==> src/rtl/fp16_mul_stream_ctrl_if.sv <==
// Operand/result valid-ready streams of fp16_mul_stream_ctrl.
// FP16_MUL_STREAM_TAG_EN adds in_tag/out_tag to both streams.
interface fp16_mul_stream_ctrl_if
`ifdef FP16_MUL_STREAM_TAG_EN
    #(parameter int unsigned TAG_W = 8)
`endif
    ;
    logic        in_valid;
    logic        in_ready;
    logic [15:0] in_a;
    logic [15:0] in_b;
    logic        out_valid;
    logic        out_ready;
    logic [15:0] out_data;
`ifdef FP16_MUL_STREAM_TAG_EN
    logic [TAG_W-1:0] in_tag;
    logic [TAG_W-1:0] out_tag;
`endif

    modport slave (
        input  in_valid, in_a, in_b, out_ready,
`ifdef FP16_MUL_STREAM_TAG_EN
        input  in_tag,
        output out_tag,
`endif
        output in_ready, out_valid, out_data
    );

    modport master (
        output in_valid, in_a, in_b, out_ready,
`ifdef FP16_MUL_STREAM_TAG_EN
        output in_tag,
        input  out_tag,
`endif
        input  in_ready, out_valid, out_data
    );
endinterface

==> src/rtl/fp16_mul_stream_ctrl.sv <==
// Credit-based valid/ready wrapper around a fixed-latency, non-stallable fp16 multiplier.
// Optional FP16_MUL_STREAM_TAG_EN carries a tag alongside every operation.
module fp16_mul_stream_ctrl #(
    parameter int unsigned LATENCY    = 11,
    parameter int unsigned FIFO_DEPTH = 16
`ifdef FP16_MUL_STREAM_TAG_EN
    ,
    parameter int unsigned TAG_W      = 8
`endif
) (
    input  logic                  clk,
    input  logic                  rst_n,
    fp16_mul_stream_ctrl_if.slave s_if,
    output logic [15:0]           mul_a,
    output logic [15:0]           mul_b,
    input  logic [15:0]           mul_out,
    output logic                  busy
);
    localparam int unsigned PTR_W = $clog2(FIFO_DEPTH);
    localparam int unsigned CNT_W = PTR_W + 1;
    localparam int unsigned OCC_W = PTR_W + 2;
    // Bit 0 rides with the mul_a/mul_b register, bits 1..LATENCY with the multiplier stages.
    localparam int unsigned VP_W  = LATENCY + 1;

    logic [VP_W-1:0]  r_vpipe;
    logic [OCC_W-1:0] r_inflight;
    logic [CNT_W-1:0] r_count;
    logic [PTR_W-1:0] r_wr_ptr;
    logic [PTR_W-1:0] r_rd_ptr;
    logic [15:0]      r_mul_a;
    logic [15:0]      r_mul_b;
    logic [15:0]      r_mem [FIFO_DEPTH];

    logic             w_fire;
    logic             w_capture;
    logic             w_pop;
    logic [OCC_W-1:0] w_occ;

    // Credit: every in-flight op already owns a FIFO slot, so capture can never overflow.
    assign w_occ          = r_inflight + OCC_W'(r_count);
    assign s_if.in_ready  = (w_occ < OCC_W'(FIFO_DEPTH));
    assign s_if.out_valid = (r_count != '0);
    assign s_if.out_data  = s_if.out_valid ? r_mem[r_rd_ptr] : 16'h0000;
    assign busy           = (w_occ != '0);
    assign mul_a          = r_mul_a;
    assign mul_b          = r_mul_b;

    assign w_fire    = s_if.in_valid & s_if.in_ready;
    assign w_capture = r_vpipe[VP_W-1];
    assign w_pop     = s_if.out_valid & s_if.out_ready;

    always_ff @(posedge clk or negedge rst_n) begin
        if (!rst_n) begin
            r_vpipe    <= '0;
            r_inflight <= '0;
            r_count    <= '0;
            r_wr_ptr   <= '0;
            r_rd_ptr   <= '0;
            r_mul_a    <= '0;
            r_mul_b    <= '0;
        end else begin
            r_vpipe    <= {r_vpipe[VP_W-2:0], w_fire};
            r_inflight <= r_inflight + OCC_W'(w_fire) - OCC_W'(w_capture);
            r_count    <= r_count + CNT_W'(w_capture) - CNT_W'(w_pop);
            if (w_fire) begin
                r_mul_a <= s_if.in_a;
                r_mul_b <= s_if.in_b;
            end
            if (w_capture) begin
                r_wr_ptr <= r_wr_ptr + PTR_W'(1);
            end
            if (w_pop) begin
                r_rd_ptr <= r_rd_ptr + PTR_W'(1);
            end
        end
    end

    // Result storage is data-only; validity comes from r_count.
    always_ff @(posedge clk) begin
        if (w_capture) begin
            r_mem[r_wr_ptr] <= mul_out;
        end
    end

`ifdef FP16_MUL_STREAM_TAG_EN
    logic [TAG_W-1:0] r_tpipe [VP_W];
    logic [TAG_W-1:0] r_tmem  [FIFO_DEPTH];

    always_ff @(posedge clk) begin
        r_tpipe[0] <= s_if.in_tag;
        for (int unsigned k = 1; k < VP_W; k++) begin
            r_tpipe[k] <= r_tpipe[k-1];
        end
        if (w_capture) begin
            r_tmem[r_wr_ptr] <= r_tpipe[VP_W-1];
        end
    end

    assign s_if.out_tag = s_if.out_valid ? r_tmem[r_rd_ptr] : '0;
`endif

`ifndef SYNTHESIS
    a_no_overflow: assert property (@(posedge clk) disable iff (!rst_n)
        !(w_capture && (r_count == CNT_W'(FIFO_DEPTH)) && !w_pop));
`endif

endmodule
==> src/flat_wrapper.sv <==
// flat-port wrapper written by rule: the top's interface ports become plain ports
module fp16_mul_stream_ctrl_flat 
#(
    parameter int unsigned LATENCY    = 11,
    parameter int unsigned FIFO_DEPTH = 16

)
  (clk, rst_n, mul_a, mul_b, mul_out, busy, s_if_in_valid, s_if_in_a, s_if_in_b, s_if_out_ready, s_if_in_ready, s_if_out_valid, s_if_out_data);
  fp16_mul_stream_ctrl_if s_if_i ();
  input  logic clk;
  input  logic rst_n;
  output logic [15:0] mul_a;
  output logic [15:0] mul_b;
  input  logic [15:0] mul_out;
  output logic busy;
  input wire logic [$bits(s_if_i.in_valid)-1:0] s_if_in_valid;
  input wire logic [$bits(s_if_i.in_a)-1:0] s_if_in_a;
  input wire logic [$bits(s_if_i.in_b)-1:0] s_if_in_b;
  input wire logic [$bits(s_if_i.out_ready)-1:0] s_if_out_ready;
  output wire logic [$bits(s_if_i.in_ready)-1:0] s_if_in_ready;
  output wire logic [$bits(s_if_i.out_valid)-1:0] s_if_out_valid;
  output wire logic [$bits(s_if_i.out_data)-1:0] s_if_out_data;
  assign s_if_i.in_valid = s_if_in_valid;
  assign s_if_i.in_a = s_if_in_a;
  assign s_if_i.in_b = s_if_in_b;
  assign s_if_i.out_ready = s_if_out_ready;
  assign s_if_in_ready = s_if_i.in_ready;
  assign s_if_out_valid = s_if_i.out_valid;
  assign s_if_out_data = s_if_i.out_data;
  fp16_mul_stream_ctrl #(.LATENCY(LATENCY), .FIFO_DEPTH(FIFO_DEPTH)) u_core (.clk(clk), .rst_n(rst_n), .s_if(s_if_i), .mul_a(mul_a), .mul_b(mul_b), .mul_out(mul_out), .busy(busy));
endmodule
==> config.mk <==
export PLATFORM = asap7
export DESIGN_NAME = fp16_mul_stream_ctrl_flat
export DESIGN_NICKNAME = d
export VERILOG_FILES = /design/src/rtl/fp16_mul_stream_ctrl_if.sv /design/src/rtl/fp16_mul_stream_ctrl.sv /design/src/flat_wrapper.sv
export SDC_FILE = /design/constraint.sdc
export NUM_CORES = 1
export LEC_CHECK = 0
export CORE_MARGIN = 1
export CORE_UTILIZATION = 25
export CORNER = TC
export DETAILED_ROUTE_END_ITERATION = 8
export DONT_BUFFER_PORTS = 1
export PLACE_DENSITY = 0.52
export SLEW_MARGIN = 0
export SYNTH_ARGS = -nofsm -noshare
export SYNTH_HDL_FRONTEND = slang
export SYNTH_SLANG_ARGS = --single-unit
==> constraint.sdc <==
# times in ps, capacitances in fF
create_clock -name clk -period 530 [get_ports clk]
set_input_delay 26.5 -clock clk [delete_from_list [all_inputs] [get_ports clk]]
set_output_delay 26.5 -clock clk [all_outputs]
set_load 1 [all_outputs]
# Yosys cells after proc, flatten, opt, wreduce, memory -nomap -nowiden
# Memories as Yosys holds them, arrays and structs flattened.
# Index checks and enable logic that the tools add are counted.
# W data, S select, Z words.
[word_totals] out_inout_bits=51 mem_count=1 ramBits=256 word_cells=23 inputBits=52 reg_bits=63
[mem_list] name="u_core.r_mem" depth=16 word_bits=16 read_ports=1 rd_clocked_by_memory_dff=0 write_ports=1 line_no="fp16_mul_stream_ctrl.sv:32" text="logic [15:0] r_mem [FIFO_DEPTH];"
[op_classes] bitwise_logic=2 addsub=7 n_mux=3 n_lt_le_gt_ge=1 n_reduce_logical=2
[ops] op="$mux W16" n=1
[ops] op="$add A4 B1 Y4 const B" n=2
[ops] op="$add A6 B1 Y6" n=1
[ops] op="$add A6 B5 Y6" n=1
[ops] op="$lt A6 B5 Y1 const B" n=1
[ops] op="$reduce_bool A6 Y1" n=1
[ops] op="$sub A6 B1 Y6" n=1
[ops] op="$add A5 B1 Y5" n=1
[ops] op="$reduce_bool A5 Y1" n=1
[ops] op="$sub A5 B1 Y5" n=1
[ops] op="$and A1 B1 Y1" n=2
[ops] op="$mux W1" n=2

# Logic depth before layout (Yosys ltp)
# Gate-level depths: netlist of run 1.
[logic_depth] word_depth=5 ltp_mapped=15 mapped_depth_nobuf=12

# Worst setup path before layout of run 1
# OpenSTA, ideal clock, no wires.
[synth_path] path_kind="register to register" from="reg u_core.r_count[1]" to="reg u_core.r_inflight[4]" setup_slack_ps=63.0 path_buffers=3 period_less_slack_ps=467.0 arrival_time_ps=448.1 setup_time_ps=18.9 stages_incl_launch_ff=16 cell_sequence="DFFASRHQNx1 -> BUFx6f -> OR3x1 -> OA221x2 -> OR3x1 -> XOR2x2 -> OR3x1 -> BUFx6f -> INVx8 -> BUFx12f -> NAND2x1 -> FAx1 -> INVx1 -> AND3x1 -> AO21x1 -> XNOR2x2"
[synth_via] elab_chain_cells=5
[synth_rtl] element="start: declaration" line_no="fp16_mul_stream_ctrl.sv:27" text="logic [CNT_W-1:0] r_count;"
[synth_rtl] element="start signal: assignment" line_no="fp16_mul_stream_ctrl.sv:64" text="r_count <= r_count + CNT_W'(w_capture) - CNT_W'(w_pop);"
[synth_rtl] element="$add A6 B5 Y6" line_no="fp16_mul_stream_ctrl.sv:40" text="assign w_occ = r_inflight + OCC_W'(r_count);"
[synth_rtl] element="$lt A6 B5 Y1" line_no="fp16_mul_stream_ctrl.sv:41" text="assign s_if.in_ready = (w_occ < OCC_W'(FIFO_DEPTH));"
[synth_rtl] element="$and A1 B1 Y1" line_no="fp16_mul_stream_ctrl.sv:48" text="assign w_fire = s_if.in_valid & s_if.in_ready;"
[synth_rtl] element="net u_core.w_fire" line_no="fp16_mul_stream_ctrl.sv:34" text="logic w_fire;"
[synth_rtl] element="$add A6 B1 Y6" line_no="fp16_mul_stream_ctrl.sv:63" text="r_inflight <= r_inflight + OCC_W'(w_fire) - OCC_W'(w_capture);"
[synth_rtl] element="$sub A6 B1 Y6" line_no="fp16_mul_stream_ctrl.sv:63"
[synth_rtl] element="end signal: assignment" line_no="fp16_mul_stream_ctrl.sv:63"
[synth_rtl] element="end: declaration" line_no="fp16_mul_stream_ctrl.sv:26" text="logic [OCC_W-1:0] r_inflight;"
# The timed path passes the listed nets, and every way through them passes these cells.
# A chain may end at the register's enable or synchronous reset.

# Final worst setup path of run 1
[layout_path] from="reg u_core.r_rd_ptr[0]" to="out s_if_out_data[9]"
[layout_via] elab_chain_cells=2
[layout_rtl] element="start: declaration" line_no="fp16_mul_stream_ctrl.sv:29" text="logic [PTR_W-1:0] r_rd_ptr;"
[layout_rtl] element="start signal: assignment" line_no="fp16_mul_stream_ctrl.sv:73" text="r_rd_ptr <= r_rd_ptr + PTR_W'(1);"
[layout_rtl] element="$mem_v2 Z16 W16"
[layout_rtl] element="$mux W16" line_no="fp16_mul_stream_ctrl.sv:43" text="assign s_if.out_data = s_if.out_valid ? r_mem[r_rd_ptr] : 16'h0000;"
[layout_rtl] element="end: declaration" line_no="flat_wrapper.sv:22" text="output wire logic [$bits(s_if_i.out_data)-1:0] s_if_out_data;"
# Every way passes these cells.

==> results of run 1 <==
==> per-stage QoR <==
stage	hold WS (ps)	utilization [%]	total power, mW	instances	instance area, um2
global route	0.612	27.8	4.02	2100	242
global placement	6.61	25.6	3.23	1901	223
floorplan	5.34	-	3.10	1732	222
CTS	0.676	27.8	3.90	2099	242
detailed placement	6.81	25.6	3.24	1901	223
finish	2.91	27.8	3.88	2100	242
==> per-layer routing <==
| layer | global-route usage [%] | up-vias | routed length, um |
|---|---|---|---|
| M1 | - | 5694 | - |
| M2 | 14.1 | 8480 | 2100 |
| M3 | 11.9 | 666 | 2370 |
| M4 | 1.61 | 81 | 404 |
| M5 | 0.619 | 0 | 76 |
| M6 | 0 | 0 | 0 |
| M7 | 0 | - | 0 |
==> power by group <==
group	switching [mW]	internal [mW]	total, mW
registers	0.198	1.22	1.42
logic	0.821	1.12	1.94
clock network	0.252	0.266	0.518
==> state kept, by name, indices dropped and copies added, names as in the netlist <==
signal,cells
u_core.r_mem,256
u_core.mul_a,16
u_core.mul_b,16
u_core.r_vpipe,12
u_core.r_inflight,6
u_core.r_count,5
u_core.r_rd_ptr,4
u_core.r_wr_ptr,4
==> logic make-up after synthesis <==
kind of cell	Yosys count	share of synthesized area, %
flops	319	44.9
compound gates	545	24.6
fa+ha+maj	3	0.246
simple gates	512	20.8
xor+xnor	28	2.06
other cells	1	0.0199
buf+inv	262	7.40
==> worst max-delay path by stage <==
stage and end:
2_1_floorplan u_core.r_inflight[4], 3_3_place_gp u_core.r_inflight[4], 3_5_place_dp u_core.r_inflight[4], 4_1_cts s_if_out_data[11], 5_1_grt s_if_out_data[11], 6_report s_if_out_data[9]
==> critical path: stages (launching register included) <==
cell and delay (ps):
DFFASRHQNx1 76, BUFx10 51, BUFx6f 55, AND2x2 30
AO21x1 22, OA21x2 26, OAI21x1 9, AND3x1 33
OA21x2 27
==> layout by cell type (no fill, tap or decap), types with 3 or more instances in the layout <==
master and instances:
NOR2x1 130, BUFx3 25, BUFx2 170, OR2x2 17, AND3x1 19, BUFx8 6
BUFx16f 16, OAI21x1 15, XOR2x2 7, OA211x2 67, TIEHIx1 63, OA21x2 188
AND4x1 3, DFFASRHQNx1 63, AND5x1 3, INVx1 122, OA221x2 4, AND2x4 8
OR3x1 47, BUFx10 3, DFFHQNx1 256, XNOR2x2 19, AO21x1 241, NAND2x1 161
AND2x2 120, BUFx6f 7, AO21x2 28
==> cell type report <==
type	count	area share (%)
clock buffer	28	2.79
clock inverter	3	0.126
inverter	125	2.32
multi-input combinational	1088	43.1
sequential	319	40.7
tap	273	3.29
tie	63	1.14
timing repair buffer	201	6.55
==> impl_metrics.json, run 1 <==
{
  "status": "complete, no violations",
  "area_growth_syn_to_layout_pct": 10.5,
  "ant_nets": 0,
  "grt_pass1_vias": 13600,
  "synth_area_leaders": "DFFHQNx1 34%, DFFASRHQNx1 11%, AO21x1 9.6%",
  "yosys_warnings": 1,
  "synth_commonest_cells": "256 x DFFHQNx1, 241 x AO21x1, 188 x OA21x2",
  "hold-path-endpoint": "u_core.r_mem[6][4]",
  "synthMostInstantiatedCell": "DFFHQNx1",
  "p_per_area_mw_per_mm2": 16000,
  "die_area_um2": 1000,
  "finalSetupViolations": 0,
  "fin_nets": 1871,
  "slew_viol_final": 0,
  "netlist.area_leader.share_pct": 34.0,
  "vias_per_cell": 7.11,
  "dpl.hpwl_um": 2900,
  "start_util_pct": 25.2,
  "cts.sinks": 319,
  "max_cap_violations": 0,
  "setup_ws_ps": 42.9,
  "grt_pass1_wl_um": 7510,
  "tns_ps": 0,
  "grt_max_degree": 120,
  "synth-seq-cells": 319,
  "finalHoldViolCount": 0,
  "placementRows": 109,
  "wl_per_cell_um": 2.36,
  "finClkSkew_ps": 6.97,
  "die_h_um": 31.6,
  "r2r_slack_ps": 55,
  "hp-class": "in -> reg",
  "cts_root_buffer": "BUFx8",
  "critPathKind": "reg -> out",
  "first_iter_violations": 255,
  "end_kind": "primary output",
  "core_um2": 871,
  "postCtsSetupBuffers": 0,
  "cp-startpoint": "u_core.r_rd_ptr[0]",
  "regArea_um2": 98.5,
  "clock_latency_ps": 90,
  "yosys_most_used_dff": "DFFHQNx1",
  "syn_area_um2": 219,
  "whs_path_depth": 3,
  "maxSlewHeadroom_pct": 42.0,
  "hold_buffers": 167,
  "n_antenna_cell": 0,
  "fin_crit_sh_pct": 91.9,
  "pin_count": 103,
  "vdd_drop_max_mv": 5.24,
  "cp_data_required_time_ps": 503,
  "overflow": 0,
  "drive_gt1_share_pct": 38.1,
  "ctsHtreeMaxLevel": 1,
  "path_max_fanout": 119,
  "wirelength_um": 4950,
  "grt_usage_pct": 5.82,
  "worst_pin_slew_ps": 186,
  "cp-start-kind": "register",
  "reg2reg_from": "u_core.r_inflight[0]",
  "cts_tree": "done",
  "die-width_um": 31.6,
  "clk_pin_slew_worst_paths_ps": 17,
  "min_period_ps": 487,
  "num_vias": 14900,
  "fmaxAchievable_mhz": 2050,
  "syn-instance-count": 1670,
  "drc": 0,
  "synth-seq-area-share_pct": 44.9,
  "synth_top_cell_by_area": "DFFHQNx1",
  "nFillCells": 3781,
  "yosysUniqueCellTypes": 34,
  "pre_cts_ws_ps": 57.4,
  "gp_congestion": 0.550,
  "cts_buffers": 19,
  "grt_setup_unrepaired": "false",
  "min_from": "mul_out[4]",
  "dr.pass1.iters": 4,
  "leakagePower_nw": 206,
  "worst_r2r_path_depth": 12,
  "io_buffers": 0,
  "clk_path_buf_depth": 3,
  "reg2reg_to": "u_core.r_inflight[4]",
  "syn_area_per_cell_um2": 0.131,
  "async_flop_share_pct": 19.7,
  "multi_input_area_um2": 105,
  "crit_arrival_ps": 461
}
Power figures use the tool's default switching activity.
==> run 2: changes to the inputs <==
--- a/config.mk
+++ b/config.mk
@@ -6,11 +6,11 @@
 export NUM_CORES = 1
 export LEC_CHECK = 0
 export CORE_MARGIN = 1
-export CORE_UTILIZATION = 25
+export CORE_UTILIZATION = 50
 export CORNER = TC
 export DETAILED_ROUTE_END_ITERATION = 8
 export DONT_BUFFER_PORTS = 1
-export PLACE_DENSITY = 0.52
+export PLACE_DENSITY = 0.79
 export SLEW_MARGIN = 0
 export SYNTH_ARGS = -nofsm -noshare
 export SYNTH_HDL_FRONTEND = slang
==> impl_metrics.json, run 2 (synthesis gave the netlist of run 1 again) <==
{
  "status": "complete, no violations",
  "path_max_fanout": 110,
  "cts.sinks": 319,
  "grt_pass1_vias": 14300,
  "fin_nets": 1957,
  "cp_cell_sequence": "BUFx10, AND2x4, AO21x1, OR2x2, OA211x2, OR3x1, INVx1, OA21x2",
  "die_area_um2": 526,
  "overflow": 0,
  "clk_path_buf_depth": 3,
  "multi_input_area_um2": 105,
  "postLayoutCellArea_um2": 246,
  "tns_ps": 0,
  "clk_pin_slew_worst_paths_ps": 16,
  "crit_arrival_ps": 496,
  "ctsHtreeMaxLevel": 2,
  "final_common_cell": "DFFHQNx1",
  "max_cap_violations": 0,
  "gp_congestion": 0.567,
  "hp-class": "in -> reg",
  "drc": 0,
  "critPathKind": "reg -> out",
  "p_per_area_mw_per_mm2": 16100,
  "nFillCells": 1985,
  "finalHoldViolCount": 0,
  "first_iter_violations": 353,
  "setup_ws_ps": 7.65,
  "area_growth_syn_to_layout_pct": 12.0,
  "vias_per_cell": 7.49,
  "grt_pass1_wl_um": 7380,
  "num_vias": 15600,
  "max_stage_delay_ps": 70,
  "pin_count": 103,
  "worst_pin_slew_ps": 268,
  "wl_per_cell_um": 2.25,
  "fmaxAchievable_mhz": 1910,
  "maxSlewHeadroom_pct": 16.2,
  "cts_root_buffer": "BUFx4",
  "total_power_mw": 3.95,
  "die_h_um": 22.9,
  "die-width_um": 22.9,
  "grt_max_degree": 111,
  "io_buffers": 0,
  "end_kind": "primary output",
  "final_cell_mix": "256 x DFFHQNx1, 251 x BUFx2, 241 x AO21x1",
  "vdd_drop_max_mv": 5.93,
  "finClkSkew_ps": 9.83,
  "dp_cells": 1777,
  "core_um2": 434,
  "drive_gt1_share_pct": 41.3,
  "layoutNonFillerInstCount": 2081,
  "wirelength_um": 4680,
  "clock_latency_ps": 101,
  "min_period_ps": 522,
  "finalSetupViolations": 0,
  "placementRows": 77,
  "cts_buffers": 39,
  "grt_setup_unrepaired": "false",
  "cts_tree": "done",
  "regArea_um2": 98.5,
  "cp_data_required_time_ps": 503,
  "largest_reg_flops": 256,
  "fin_crit_sh_pct": 98.6,
  "post_dp_cell_area_um2": 219,
  "leakagePower_nw": 211,
  "cp-start-kind": "register",
  "dr.pass1.iters": 4,
  "slew_viol_final": 0,
  "grt_usage_pct": 10.6,
  "pre_cts_ws_ps": 78.5,
  "crit_slowest_cell": "DFFASRHQNx1",
  "regMostFlops": "u_core.r_mem",
  "start_util_pct": 50.5,
  "cp_top_family": "simple AND/OR/NAND/NOR gates",
  "n_antenna_cell": 0,
  "critPathBufInv": 2,
  "dpl.hpwl_um": 2530,
  "ant_nets": 0
}
run 2: what timing repair did:
| item | 4_1_cts | 5_1_grt |
|---|---|---|
| hold buffers | 234 | 2 |
| setup buffers | 0 | 3 |
| hold endpoints to repair | 362 | 2 |
| endpoints found under the setup margin | 0 | 3 |
run 2: final cells by class:
type,count,share of cell area (%)
Clock buffer,63,3.68
Clock inverter,2,0.0593
Inverter,125,2.28
Multi-Input combinational cell,1088,42.6
Sequential cell,319,40.1
Tap cell,154,1.83
Tie cell,63,1.12
Timing Repair Buffer,267,8.33
run 2: tightest hold or removal path: cells and delay by family:
family                   cells  cell delay (ps)
XOR/XNOR                     1               24
adder cells (fa/ha/maj)      1               17
buffers and inverters        3               44
AND/OR/NAND/NOR              1               11
run 2: per-layer routing:
| metal | share of wire, % | track usage [%] | wire length, um |
|---|---|---|---|
| M7 | 0 | 0 | 0 |
| M6 | 0 | 0 | 0 |
| M5 | 2.9 | 2.44 | 137 |
| M4 | 13 | 3.07 | 596 |
| M3 | 48 | 21.5 | 2250 |
| M2 | 36 | 24.9 | 1690 |
run 2: path summary, 6_finish.rpt:
path | startpoint | to | slack, ps | cells past startpoint
min in group asynchronous | rst_n | u_core.mul_a[1] | 11 | 6
hold reg to reg | u_core.r_vpipe[2] | u_core.r_vpipe[3] | 45 | 1
setup reg to reg | u_core.r_count[2] | u_core.mul_b[12] | 54 | 11
max in group asynchronous | rst_n | u_core.mul_b[2] | 468 | 6
setup / recovery | u_core.r_rd_ptr[0] | s_if_out_data[5] | 8 | 8
hold / removal | s_if_out_ready | u_core.r_count[1] | 8 | 6
run 2: power by group:
part	internal, mW	switching, mW	total [mW]
registers	1.22	0.207	1.43
logic	1.14	0.817	1.96
clock network	0.315	0.248	0.563
run 2: per-stage QoR:
step,hold slack (ps),util [%]
after floorplan,5.34,-
after global placement,6.51,50.3
after detailed placement,6.51,50.3
after CTS,1.05,56.4
after global routing,3.27,56.6
final,8.11,56.6
==> run 3: changes to the inputs <==
--- a/config.mk
+++ b/config.mk
@@ -10,6 +10,7 @@
 export CORNER = TC
 export DETAILED_ROUTE_END_ITERATION = 8
 export DONT_BUFFER_PORTS = 1
+export MAX_ROUTING_LAYER = M5
 export PLACE_DENSITY = 0.79
 export SLEW_MARGIN = 0
 export SYNTH_ARGS = -nofsm -noshare
==> impl_metrics.json, run 3 (synthesis gave the netlist of run 1 again) <==
{
  "status": "finished with violations",
  "violations": "setup timing",
  "final_cell_mix": "256 x DFFHQNx1, 245 x BUFx2, 241 x AO21x1",
  "die-width_um": 22.9,
  "grt_usage_pct": 13.8,
  "dpl.hpwl_um": 2520,
  "clk_pin_slew_worst_paths_ps": 16,
  "m3_usage_pct": 21.5,
  "cp-start-kind": "register",
  "grt_pass1_wl_um": 7290,
  "fin_crit_sh_pct": 101,
  "fin_nets": 1950,
  "largest_reg_flops": 256,
  "grt_pass1_vias": 14100,
  "vias_per_cell": 7.44,
  "finalHoldViolCount": 0,
  "leakagePower_nw": 209,
  "final_util_pct": 56.3,
  "fmaxAchievable_mhz": 1870,
  "clock_latency_ps": 99,
  "hp-class": "in -> reg",
  "cts.sinks": 319,
  "postCtsSetupBuffers": 0,
  "min_period_ps": 536,
  "pin_count": 103,
  "cts_tree": "done",
  "busiest_layer": "M2",
  "placementRows": 77,
  "area_growth_syn_to_layout_pct": 11.6,
  "grt_use_m2_pct": 25.1,
  "num_vias": 15400,
  "overflow": 0,
  "vdd_drop_max_mv": 6.58,
  "drc": 0,
  "ant_nets": 0,
  "wirelength_um": 4680,
  "maxSlewHeadroom_pct": 21.4,
  "die_area_um2": 526,
  "use_m4_pct": 3.20,
  "pre_cts_ws_ps": 76.3,
  "clk_path_buf_depth": 3,
  "core_um2": 434,
  "setup_ws_ps": -6.00,
  "crit_arrival_ps": 509,
  "hold_slack_ps": 5.67,
  "n_antenna_cell": 0,
  "grt_setup_unrepaired": "false",
  "wl_per_cell_um": 2.26,
  "path_max_fanout": 110,
  "finalSetupViolations": 3,
  "start_util_pct": 50.5,
  "gp_congestion": 0.623,
  "slew_viol_final": 0,
  "worst_pin_slew_ps": 252,
  "dr.pass1.iters": 4,
  "nFillCells": 1952,
  "final_common_cell": "DFFHQNx1",
  "first_iter_violations": 365,
  "tns_ps": -14.4,
  "cts_root_buffer": "BUFx4",
  "drive_gt1_share_pct": 41.1,
  "ctsHtreeMaxLevel": 2,
  "io_buffers": 0,
  "finClkSkew_ps": 7.54,
  "die_h_um": 22.9,
  "grt_max_degree": 111,
  "cp_data_required_time_ps": 503,
  "critPathKind": "reg -> out",
  "regMostFlops": "u_core.r_mem",
  "max_cap_violations": 0,
  "cts_buffers": 38,
  "p_per_area_mw_per_mm2": 16100,
  "end_kind": "primary output"
}
-- run 3: worst paths after layout --
path | start | to | slack, ps | cells past startpoint
setup reg to reg | u_core.r_count[2] | u_core.mul_a[3] | 54 | 11
hold reg to reg | u_core.r_vpipe[2] | u_core.r_vpipe[3] | 45 | 1
min in group asynchronous | rst_n | u_core.mul_b[11] | 16 | 6
max in group asynchronous | rst_n | u_core.mul_a[14] | 467 | 6
hold / removal | mul_out[2] | u_core.r_mem[3][2] | 6 | 5
setup / recovery | u_core.r_rd_ptr[0] | s_if_out_data[5] | -6 | 8
-- run 3: final cells by class --
class,count,area (um2),area share (%)
Clock inverter,2,0.146,0.0596
Inverter,125,5.60,2.29
Clock buffer,62,8.63,3.53
Sequential cell,319,98.5,40.3
Multi-Input combinational cell,1088,105,42.7
Tie cell,63,2.76,1.13
Tap cell,154,4.49,1.83
Timing Repair Buffer,261,20.0,8.17
-- run 3: power breakdown --
part	switching [mW]	internal, mW
logic	0.819	1.14
clock network	0.249	0.296
registers	0.207	1.22
total	1.28	2.65
-- run 3: repair_timing --
action,4_1_cts,5_1_grt
hold buffers,231,2
endpoints found under the hold margin,363,2
endpoints found under the setup margin,0,1
-- run 3: routing by layer --
metal,up-vias,routed length (um)
M1,5866,-
M2,8380,1720
M5,0,109
M4,118,573
M3,1069,2280
M7,-,0
M6,0,0
-- run 3: worst max-delay path, stage by stage (launching register included) --
cell	delay [ps]
DFFASRHQNx1	80
BUFx10	43
AND2x2	63
AO21x1	23
OR2x2	23
OA211x2	35
OR3x1	30
INVx1	12
OA21x2	25
-- run 3: per-stage QoR --
stage	area, um2	total power [mW]	std cells
after global routing	245	4.05	2074
after global placement	219	3.18	1777
after detailed placement	219	3.21	1777
after CTS	245	3.89	2072
final	245	3.93	2074
after floorplan	222	3.10	1732
